===== config.mk =====
export PLATFORM = ihp-sg13g2
export DESIGN_NAME = nios_sys_mul_seq_arb
export DESIGN_NICKNAME = d
export VERILOG_FILES = /design/src/rtl/nios_sys_mul_pkg.sv /design/src/rtl/nios_sys_mul16_pipe.sv /design/src/rtl/nios_sys_mul_seq_arb.sv
export SDC_FILE = /design/constraint.sdc
export NUM_CORES = 1
export LEC_CHECK = 0
export BUFFER_PORTS_ARGS = -buffer_cell sg13g2_buf_2
export CORE_UTILIZATION = 60
export DETAILED_ROUTE_END_ITERATION = 10
export PLACE_DENSITY = 0.8
export SLEW_MARGIN = 40
export SYNTH_ARGS = -nofsm -noshare
export SYNTH_HDL_FRONTEND = slang
export SYNTH_SLANG_ARGS = --single-unit

===== constraint.sdc =====
create_clock -name clk -period 8.2 [get_ports clk]
set_input_delay 1.23 -clock clk [delete_from_list [all_inputs] [get_ports clk]]
set_output_delay 1.23 -clock clk [all_outputs]
set_load 0.05 [all_outputs]

===== src/rtl/nios_sys_mul_pkg.sv =====
// Shared types and constants for the sequenced 32x32 multiplier built on one 16x16 DSP multiplier.
// The partial-product order and its shift table live here so the issue and accumulate sides agree.
package nios_sys_mul_pkg;

  localparam int OP_W   = 32;
  localparam int RES_W  = 64;
  localparam int HALF_W = 16;
  localparam int ID_W   = 2;

  typedef enum logic [2:0] {
    ST_IDLE,
    ST_ISSUE,
    ST_DRAIN,
    ST_CORR,
    ST_RESP
  } state_t;

  typedef logic [1:0] pp_idx_t;

  // lo*lo, hi*lo, lo*hi, hi*hi
  localparam logic [5:0] PP_SHIFT [4] = '{6'd0, 6'd16, 6'd16, 6'd32};

  function automatic logic [RES_W-1:0] pp_align(input logic [OP_W-1:0] p, input pp_idx_t idx);
    return {{(RES_W-OP_W){1'b0}}, p} << PP_SHIFT[idx];
  endfunction

endpackage


===== src/rtl/nios_sys_mul16_pipe.sv =====
// 16x16 unsigned multiplier, MUL_LAT register stages, product valid MUL_LAT cycles after inputs.
// No backpressure: a new operand pair is accepted every cycle; reset clears all stages.
module nios_sys_mul16_pipe #(
  parameter int MUL_LAT = 1
) (
  input  logic        clk,
  input  logic        reset,
  input  logic [15:0] a,
  input  logic [15:0] b,
  output logic [31:0] p
);

  logic [31:0] stage [MUL_LAT];

  always_ff @(posedge clk or posedge reset) begin
    if (reset) begin
      for (int i = 0; i < MUL_LAT; i++) stage[i] <= '0;
    end else begin
      stage[0] <= {16'd0, a} * {16'd0, b};
      for (int i = 1; i < MUL_LAT; i++) stage[i] <= stage[i-1];
    end
  end

  assign p = stage[MUL_LAT-1];

endmodule


===== src/rtl/nios_sys_mul_seq_arb.sv =====
// Round-robin shared 32x32->64 multiplier: result T+5+MUL_LAT after accept (+1 with NIOS_SYS_MUL_SIGNED_EN).
// One request in flight; req_ready only in IDLE, result held until rsp_ready.
module nios_sys_mul_seq_arb
  import nios_sys_mul_pkg::*;
#(
  parameter int NUM_REQ = 2,
  parameter int MUL_LAT = 1
) (
  input  logic                    clk,
  input  logic                    reset,
  input  logic [NUM_REQ-1:0]      req_valid,
  output logic [NUM_REQ-1:0]      req_ready,
  input  logic [NUM_REQ*OP_W-1:0] req_src1,
  input  logic [NUM_REQ*OP_W-1:0] req_src2,
`ifdef NIOS_SYS_MUL_SIGNED_EN
  input  logic [NUM_REQ-1:0]      req_signed,
`endif
  output logic                    rsp_valid,
  input  logic                    rsp_ready,
  output logic [ID_W-1:0]         rsp_id,
  output logic [RES_W-1:0]        rsp_result,
  output logic                    busy
);

  state_t             state;
  logic [ID_W-1:0]    ptr;
  logic [OP_W-1:0]    op_a;
  logic [OP_W-1:0]    op_b;
  logic [ID_W-1:0]    cur_id;
  pp_idx_t            issue_idx;
  logic [RES_W-1:0]   acc;
  logic [RES_W-1:0]   acc_next;
`ifdef NIOS_SYS_MUL_SIGNED_EN
  logic               cur_sgn;
  logic [OP_W-1:0]    corr;
`endif

  logic               gnt_vld;
  int                 gnt_idx;
  int                 cand;

  logic [HALF_W-1:0]  mul_a;
  logic [HALF_W-1:0]  mul_b;
  logic [OP_W-1:0]    mul_p;
  logic               issue_vld;
  logic               tag_vld [MUL_LAT];
  pp_idx_t            tag_idx [MUL_LAT];
  logic               pp_vld;
  pp_idx_t            pp_idx;
  logic               last_pp;

  // Search upward from the pointer with wrap-around; first valid requester wins.
  always_comb begin
    req_ready = '0;
    gnt_vld   = 1'b0;
    gnt_idx   = 0;
    cand      = 0;
    if (state == ST_IDLE) begin
      for (int k = 0; k < NUM_REQ; k++) begin
        cand = (int'(ptr) + k) % NUM_REQ;
        if (!gnt_vld && req_valid[cand]) begin
          gnt_vld            = 1'b1;
          gnt_idx            = cand;
          req_ready[cand]    = 1'b1;
        end
      end
    end
  end

  always_comb begin
    mul_a = op_a[15:0];
    mul_b = op_b[15:0];
    case (issue_idx)
      2'd0:    begin mul_a = op_a[15:0];  mul_b = op_b[15:0];  end
      2'd1:    begin mul_a = op_a[31:16]; mul_b = op_b[15:0];  end
      2'd2:    begin mul_a = op_a[15:0];  mul_b = op_b[31:16]; end
      default: begin mul_a = op_a[31:16]; mul_b = op_b[31:16]; end
    endcase
  end

  assign issue_vld = (state == ST_ISSUE);

  nios_sys_mul16_pipe #(
    .MUL_LAT (MUL_LAT)
  ) u_mul (
    .clk   (clk),
    .reset (reset),
    .a     (mul_a),
    .b     (mul_b),
    .p     (mul_p)
  );

  // Tags travel alongside the multiplier so each product knows its shift on arrival.
  always_ff @(posedge clk or posedge reset) begin
    if (reset) begin
      for (int i = 0; i < MUL_LAT; i++) begin
        tag_vld[i] <= 1'b0;
        tag_idx[i] <= '0;
      end
    end else begin
      tag_vld[0] <= issue_vld;
      tag_idx[0] <= issue_idx;
      for (int i = 1; i < MUL_LAT; i++) begin
        tag_vld[i] <= tag_vld[i-1];
        tag_idx[i] <= tag_idx[i-1];
      end
    end
  end

  assign pp_vld   = tag_vld[MUL_LAT-1];
  assign pp_idx   = tag_idx[MUL_LAT-1];
  assign last_pp  = pp_vld && (pp_idx == 2'd3);
  assign acc_next = pp_vld ? acc + pp_align(mul_p, pp_idx) : acc;

`ifdef NIOS_SYS_MUL_SIGNED_EN
  // Two's-complement fix-up of the upper word for a signed interpretation of both operands.
  assign corr = (op_a[31] ? op_b : '0) + (op_b[31] ? op_a : '0);
`endif

  always_ff @(posedge clk or posedge reset) begin
    if (reset) begin
      state      <= ST_IDLE;
      ptr        <= '0;
      op_a       <= '0;
      op_b       <= '0;
      cur_id     <= '0;
      issue_idx  <= '0;
      acc        <= '0;
      rsp_valid  <= 1'b0;
      rsp_id     <= '0;
      rsp_result <= '0;
      busy       <= 1'b0;
`ifdef NIOS_SYS_MUL_SIGNED_EN
      cur_sgn    <= 1'b0;
`endif
    end else begin
      acc <= acc_next;
      case (state)
        ST_IDLE: begin
          if (gnt_vld) begin
            op_a      <= req_src1[gnt_idx*OP_W +: OP_W];
            op_b      <= req_src2[gnt_idx*OP_W +: OP_W];
            cur_id    <= ID_W'(gnt_idx);
            ptr       <= ID_W'((gnt_idx + 1) % NUM_REQ);
            acc       <= '0;
            issue_idx <= '0;
            busy      <= 1'b1;
            state     <= ST_ISSUE;
`ifdef NIOS_SYS_MUL_SIGNED_EN
            cur_sgn   <= req_signed[gnt_idx];
`endif
          end
        end
        ST_ISSUE: begin
          issue_idx <= issue_idx + 2'd1;
          if (issue_idx == 2'd3) state <= ST_DRAIN;
        end
        ST_DRAIN: begin
          if (last_pp) begin
`ifdef NIOS_SYS_MUL_SIGNED_EN
            if (cur_sgn) begin
              state <= ST_CORR;
            end else begin
              rsp_result <= acc_next;
              rsp_id     <= cur_id;
              rsp_valid  <= 1'b1;
              state      <= ST_RESP;
            end
`else
            rsp_result <= acc_next;
            rsp_id     <= cur_id;
            rsp_valid  <= 1'b1;
            state      <= ST_RESP;
`endif
          end
        end
        ST_CORR: begin
`ifdef NIOS_SYS_MUL_SIGNED_EN
          rsp_result <= {acc[63:32] - corr, acc[31:0]};
          rsp_id     <= cur_id;
          rsp_valid  <= 1'b1;
          state      <= ST_RESP;
`else
          state      <= ST_IDLE;
`endif
        end
        ST_RESP: begin
          if (rsp_ready) begin
            rsp_valid <= 1'b0;
            busy      <= 1'b0;
            state     <= ST_IDLE;
          end
        end
        default: state <= ST_IDLE;
      endcase
    end
  end

endmodule

## Yosys cells after proc, flatten, opt, wreduce, memory -nomap -nowiden

Index checks and enable logic that the tools add are counted.

- Bits in registers: 239
- Input bits: 133
- Output and inout port bits: 70

- Add/sub/neg operators: 4
- Multipliers: 1
- $lt $le $gt $ge: 5
- Equality and inequality tests: 11
- Shift operators: 3
- Muxes and demuxes: 40
- Bitwise gates (word level): 3
- Reductions and logical operators: 18

Operators by type and width:

| cell | number |
|---|---|
| $mux W64 | 3 |
| $shiftx A64 B32 Y32 | 2 |
| $add A64 B64 Y64 | 1 |
| $shl A32 B6 Y64 | 1 |
| $mux W27 | 2 |
| $mul A16 B16 Y32 | 1 |
| $mux W16 | 2 |
| $mux W1 | 15 |
| $bmux W6 S2 | 1 |
| $mux W3 | 4 |
| $mux W6 | 2 |
| $pmux W3 S4 | 1 |
| $mux W2 | 5 |
| $eq A2 B2 Y1 const B | 3 |
| $ne A2 B2 Y1 const B | 3 |
| $reduce_and A2 Y1 | 3 |
| $reduce_and A3 Y1 | 2 |
| $reduce_bool A2 Y1 | 3 |
| $logic_and A1 B1 Y1 | 4 |
| $pmux W1 S2 | 2 |
| $pmux W2 S2 | 1 |
| $reduce_and A4 Y1 | 1 |
| $reduce_or A2 Y1 | 2 |
| $eq A3 B1 Y1 const B | 1 |
| other kinds (18) | 20 |

## Logic depth before layout (Yosys ltp)

Gate-level depths: netlist of run 1.

- Word-level depth: 10
- Depth in mapped cells: 37
- Mapped depth without buffers: 28

## Modules after synthesis

A second synthesis of run 1 with hierarchy kept.

- Cells, all modules: 4066
- Area total of the unflattened synthesis: 49205.7 um2

By module, submodules not included:

| module | times used | cells each | area each (um2) |
|---|---|---|---|
| nios_sys_mul_seq_arb | 1 | 2104 | 28036.4 |
| nios_sys_mul16_pipe | 1 | 1962 | 21169.2 |

## Least setup slack after synthesis of run 1

Ideal clock, no wire load.

- Path type: flip-flop to flip-flop
- Start point: register issue_idx[0]
- End point: register u_mul.stage (netlist bit u_mul.p[31])
- Arrival time: 4.140 ns
- Path slack: 3.933 ns
- Cell stages (with the launch flop): 34
- Path buffers: 5
- Path through: dfrbpq_1 buf_16 buf_16 mux2_1 buf_4 nand2_1 xor2_1 xnor2_1 buf_1 mux2_1 nand4_1 xor2_1 xnor2_1 xor2_1 xor2_1 xnor2_1 nand3_1 a21oi_2 a221oi_1 a21o_1 a221oi_1 buf_4 o21ai_1 and2_1 or3_1 a22oi_1 o21ai_1 a221oi_1 o21ai_1 a21oi_1 a21oi_2 o21ai_1 a21oi_1 o21ai_1

- Longest elaborated chain between the ends: 4
- Elaborated cells between the ends (all ways): 8
- Those cells by class: 1 x mul; 2 x eq/ne; 2 x mux; 3 x reduce/logical

Ends and longest elaborated chain:

| what | line | text |
|---|---|---|
| start, declared | nios_sys_mul_seq_arb.sv:30 | `pp_idx_t issue_idx;` |
| start signal, assigned | nios_sys_mul_seq_arb.sv:155 | `issue_idx <= issue_idx + 2'd1;` |
| $eq A2 B2 Y1 (tied with other cells) | nios_sys_mul_seq_arb.sv:73 | `case (issue_idx)` |
| $reduce_or A2 Y1 (no line) | - |  |
| $mux W16 | nios_sys_mul_seq_arb.sv:73 |  |
| $mul A16 B16 Y32 * | nios_sys_mul16_pipe.sv:19 | `stage[0] <= {16'd0, a} * {16'd0, b};` |
| end, declared | nios_sys_mul16_pipe.sv:13 | `logic [31:0] stage [MUL_LAT];` |

Every way passes the cells marked *; elsewhere a longest branch is shown, timed or not.
A chain may end at the register's enable or synchronous reset.

## Final worst setup path of run 1

Ends and elaborated chain as after synthesis.

==> results of run 1 <==
## cell usage after synthesis, types with 20 or more instances
library cell    n
nor2b_1        67
dfrbpq_1      237
xor2_1        187
a22oi_1       165
a221oi_1       41
xnor2_1       401
and2_1         86
nand3_1        88
a21o_1         68
nor2_1        360
mux2_1         65
inv_1         187
nand4_1        41
buf_1         301
or2_1          79
a21oi_1       269
and3_1         20
nor3_1         47
nand3b_1       24
buf_2          44
nand2_1       527
o21ai_1       367
nand2b_1       59
## kinds of logic after synthesis
family	synth area share, %
buffers and inverters	8.82
AO/OA/AOI/OAI	19.5
other	0.0157
flip-flops	25.1
multiplexers	2.59
XOR/XNOR	18.4
AND/OR/NAND/NOR	25.6
## sequential cells by signal, summed over array words and instances (netlist names), 2 cells and up
| signal | cells |
|---|---|
| rsp_result | 64 |
| op_a | 32 |
| pp_idx | 2 |
| acc | 64 |
| u_mul.p | 32 |
| state | 3 |
| op_b | 32 |
| issue_idx | 2 |
## how the worst max path moves through the flow
stage	depth (start not counted)	start	end	slack, ps
global route	33	issue_idx[0]$_DFFE_PP0P_	u_mul.p[31]$_DFF_PP0_	2330
detailed placement	31	issue_idx[0]$_DFFE_PP0P_	u_mul.p[31]$_DFF_PP0_	2840
finish	31	issue_idx[0]$_DFFE_PP0P_	u_mul.p[31]$_DFF_PP0_	2770
floorplan	1	reset	acc[0]$_DFF_PP0_	2750
CTS	31	issue_idx[0]$_DFFE_PP0P_	u_mul.p[31]$_DFF_PP0_	2810
global placement	31	issue_idx[0]$_DFFE_PP0P_	u_mul.p[31]$_DFF_PP0_	3030
## area by class of cell
class	instances	area share (%)
Multi-Input combinational cell	3009	62.7
Clock buffer	41	3.81
Timing Repair Buffer	461	7.59
Tie cell	1	0.0149
Sequential cell	237	23.8
Inverter	187	2.08
Clock inverter	2	0.0260
## critical path, delay by kind of cell, from the launching register on
family,cells,cell delay (ps)
AND/OR/NAND/NOR,4,450
multiplexers,1,270
flip-flops,1,270
buffers and inverters,3,650
AO/OA/AOI/OAI,14,1990
XOR/XNOR,9,1690
## layer usage
| metal | global-route usage (%) | wire, um | vias up |
|---|---|---|---|
| Metal4 | 0.416 | 4310 | 9 |
| Metal5 | 0.0175 | 114 | - |
| Metal2 | 28.8 | 46300 | 10950 |
| Metal3 | 18.1 | 38400 | 645 |
| Metal1 | - | - | 12980 |
## stage by stage
stage | worst slack, ps | instances
global placement | 3030 | 3895
finish | 2770 | 3938
floorplan | 2750 | 3803
detailed placement | 2840 | 3895
CTS | 2810 | 3938
global route | 2330 | 3938
==> impl_metrics.json, run 1 <==
{
  "synth_area_leader_cell": "dfrbpq_1",
  "area_growth_syn_to_layout_pct": 5.42,
  "r2r_slack_ps": 2770,
  "dp_hpwl_mm": 73.6,
  "ios": 203,
  "grt_usage_pct": 11.6,
  "fin_crit_ps": 5430,
  "holdPathStages": 2,
  "hold_violations": 0,
  "initial_core_util_pct": 60.5,
  "crit_fanout": 8,
  "cpPeakStageDelay_ps": 330,
  "diodes": 0,
  "port_buffers": 201,
  "tapCellCount": 0,
  "die_h_um": 313,
  "grt_pass1_vias": 23300,
  "antenna_left": 0,
  "ctsHoldBuffers": 0,
  "post_route_cells_drive_above_1_share_pct": 6.45,
  "r2r_start": "issue_idx[0]$_DFFE_PP0P_",
  "final_util_pct": 63.8,
  "cts_htree_levels": 3,
  "fmax_mhz": 184,
  "slowest_stage": "a221oi_1",
  "synth_cell_types": 35,
  "clkTransAtPathRegs_ps": 20,
  "drt-initial-drc-count": 1427,
  "fin_worst_skew_ps": 17.6,
  "drv_fanout": 0,
  "status": "finished, final reports clean",
  "fin_area_um2": 48900,
  "dieArea_um2": 97900,
  "grt_pass1_wl_mm": 142,
  "synth_flop_cell": "dfrbpq_1",
  "core_um2": 76600,
  "ys_seq_area_share_pct": 25.1,
  "required_ps": 8340,
  "nNetsFinal": 4069,
  "cts_max_path_buffers": 3,
  "start_kind": "flip-flop",
  "slew_headroom_pct": 79.0,
  "synth.area.top_cells": "dfrbpq_1 (25%), xnor2_1 (13%), nand2_1 (8.3%)",
  "finalCritPeriodShare_pct": 66.2,
  "r2r_end": "u_mul.p[31]$_DFF_PP0_",
  "clock-root-buffer": "buf_16",
  "multi_input_area_um2": 30600,
  "final_common_cell": "nand2_1",
  "min_to": "busy$_DFFE_PP0P_",
  "finalSetupViolCount": 0,
  "postSynthAreaPerCell_um2": 12.2,
  "die_x_um": 313,
  "gp_congestion": 0.563,
  "yosys.area.top_type_share_pct": 25.1,
  "via_per_inst": 6.24,
  "path_class": "flip-flop to flip-flop",
  "worst_slew_pin_slew_ps": 527,
  "vias": 24584,
  "hold_start": "busy$_DFFE_PP0P_",
  "fillers": 4153,
  "antenna_found_initial": 0,
  "drv_slew": 0,
  "cts_tree": "done",
  "cts_buffers": 39,
  "rr_worst_depth": 31,
  "first_pass_iters": 5,
  "seqCellArea_um2": 11600,
  "drv_cap": 0,
  "syn_nets": 3936,
  "synth_cells": 3803,
  "post-cts-setup-buffer-count": 0,
  "hold_path_class": "flip-flop to flip-flop",
  "grt_max_degree": 9,
  "final_cell_mix": "nand2_1 (527), xnor2_1 (401), o21ai_1 (367)",
  "critPathCaptureType": "flip-flop",
  "worstPathArrival_ps": 5570,
  "synth_warnings": 1,
  "post_cts_resized": 0,
  "grt_overflow": 0,
  "drc": 0,
  "num_rows": 73,
  "clock_sinks": 237,
  "syn_area_um2": 46400,
  "clk_latency_ps": 270,
  "ys_ff_latch": 237,
  "rsz0062_at_grt": "no",
  "drt-total-wl_mm": 89.1,
  "detail_route.wl_per_cell_um": 22.6,
  "setup_tns_ps": 0,
  "hold_ws_ps": 294,
  "post_dp_cell_area_um2": 47000
}
Power of run 1 is not shown: default switching activity piles up to over one toggle a cycle in this logic, so the estimate is an artifact.
==> inputs of run 2 (changes only) <==
--- a/config.mk
+++ b/config.mk
@@ -6,9 +6,9 @@
 export NUM_CORES = 1
 export LEC_CHECK = 0
 export BUFFER_PORTS_ARGS = -buffer_cell sg13g2_buf_2
-export CORE_UTILIZATION = 60
+export CORE_UTILIZATION = 57
 export DETAILED_ROUTE_END_ITERATION = 10
-export PLACE_DENSITY = 0.8
+export PLACE_DENSITY = 0.79
 export SLEW_MARGIN = 40
 export SYNTH_ARGS = -nofsm -noshare
 export SYNTH_HDL_FRONTEND = slang
==> constraint.sdc (replaced) <==
create_clock -name clk -period 4.8 [get_ports clk]
set_input_delay 0.72 -clock clk [delete_from_list [all_inputs] [get_ports clk]]
set_output_delay 0.72 -clock clk [all_outputs]
set_load 0.05 [all_outputs]
==> run 2 against run 1 <==
Net effect: sequential share of layout area down 0.58 points; die area up 4.7%; worst hold slack better by 3.0 ps; via count up 3.0%; utilization down 1.7 points; critical path depth up 1; wire length up 3.3%; register-to-register slack worse by 2700 ps; critical path type unchanged; critical endpoint unchanged; highest routed layer unchanged.
==> impl_metrics.json, run 2 (synthesized netlist as in run 1, its figures left out) <==
{
  "dieArea_um2": 103000,
  "grt_usage_pct": 11.4,
  "cts_max_path_buffers": 3,
  "pre_cts_ws_ps": -272,
  "slowest_stage": "a221oi_1",
  "clock_sinks": 237,
  "path_class": "flip-flop to flip-flop",
  "drt-initial-drc-count": 1509,
  "via_per_inst": 6.24,
  "clk_latency_ps": 270,
  "post_route_cells_drive_above_1_share_pct": 8.00,
  "fin_area_um2": 50100,
  "grt_pass1_wl_mm": 145,
  "reg_top3": "acc: 64 flops, rsp_result: 64 flops",
  "grt_max_degree": 9,
  "fin_worst_skew_ps": 14.7,
  "dp_hpwl_mm": 74.9,
  "r2r_start": "issue_idx[0]$_DFFE_PP0P_",
  "first_pass_iters": 5,
  "start_kind": "flip-flop",
  "final_cell_mix": "nand2_1 (526), xnor2_1 (401), o21ai_1 (367)",
  "antenna_left": 0,
  "hold_ws_ps": 297,
  "drt-total-wl_mm": 92.1,
  "dp.cells": 3939,
  "die_h_um": 320,
  "cp_common_cell": "o21ai_1",
  "fmax_mhz": 214,
  "crit_fanout": 7,
  "cpPeakStageDelay_ps": 250,
  "hold_violations": 0,
  "finalSetupViolCount": 0,
  "drc": 0,
  "grt_overflow": 0,
  "finalCritPeriodShare_pct": 97.5,
  "fillers": 4398,
  "grt_pass1_vias": 23930,
  "cp-startpoint": "issue_idx[0]$_DFFE_PP0P_",
  "critPathCaptureType": "flip-flop",
  "ios": 203,
  "port_buffers": 201,
  "cts_buffers": 39,
  "drv_fanout": 0,
  "antenna_found_initial": 0,
  "initial_core_util_pct": 57.4,
  "post_dp_cell_area_um2": 47400,
  "detail_route.wl_per_cell_um": 22.7,
  "num_rows": 75,
  "required_ps": 4940,
  "diodes": 0,
  "status": "finished, final reports clean",
  "cts_htree_levels": 3,
  "slew_headroom_pct": 81.7,
  "gp_congestion": 0.552,
  "drv_slew": 0,
  "die_x_um": 320,
  "setup_ws_ps": 121,
  "clock-root-buffer": "buf_16",
  "path_buf_inv": 4,
  "hold_path_class": "flip-flop to flip-flop",
  "hold_start": "busy$_DFFE_PP0P_",
  "fin_cells": 4063,
  "area_growth_syn_to_layout_pct": 8.11,
  "clkTransAtPathRegs_ps": 20,
  "worstPathArrival_ps": 4820,
  "fin_crit_ps": 4680,
  "worst_slew_pin_slew_ps": 459,
  "vias": 25333,
  "tapCellCount": 0,
  "path_delay_family": "compound AO/OA/AOI/OAI gates",
  "rsz0062_at_grt": "yes",
  "final_common_cell": "nand2_1",
  "cts_tree": "done",
  "drv_cap": 0,
  "core_um2": 80700,
  "nNetsFinal": 4194
}
-- run 2: stage by stage --
step                      setup TNS [ps]  utilization [%]
after floorplan                        0                -
after global placement              -276             58.8
after detailed placement            -610             58.8
after CTS                              0             61.4
after global routing                -601             62.1
final                                  0             62.1
-- run 2: final cells by class --
type	instances	area [um2]	share of cell area, %
sequential	237	11600	23.2
clock inverter	2	12.7	0.0253
multi-input combinational	3009	30700	61.3
inverter	187	1020	2.03
tie	1	7.26	0.0145
timing repair buffer	586	4860	9.70
clock buffer	41	1860	3.71
-- run 2: worst register-to-register path, delay by kind of cell (launching register included) --
family          cells  stage delay, ps
mux                 1             230
simple gates        3             270
compound gates     16            1940
flops               1             240
xor+xnor            8            1410
buf+inv             4             430
-- run 2: worst paths after layout --
check | endpoint | slack [ps] | depth (start not counted)
worst max-delay path | u_mul.p[31]$_DFF_PP0_ | 120 | 32
worst min-delay path | busy$_DFFE_PP0P_ | 300 | 2
worst max register to register | u_mul.p[31]$_DFF_PP0_ | 120 | 32
worst min register to register | busy$_DFFE_PP0P_ | 300 | 2
max in group asynchronous | u_mul.p[18]$_DFF_PP0_ | 3040 | 6
min in group asynchronous | rsp_result[21]$_DFFE_PP0P_ | 710 | 2
-- run 2: what timing repair did --
| action | in CTS | in global routing |
|---|---|---|
| endpoints found under the setup margin | 5 | 9 |
| resized for setup | 14 | 36 |
| setup buffers | 25 | 56 |
| pin swaps | 15 | 65 |
| hold buffers | 0 | 0 |
-- run 2: metal layers --
metal / vias up / global-route usage [%] / wire length (um)
Metal1: 13243 / - / -
Metal4: 2 / 0.578 / 5560
Metal2: 11299 / 28.0 / 47000
Metal3: 789 / 17.8 / 39500
Metal5: - / 0 / 25
Power of run 2 is left out for the same reason.
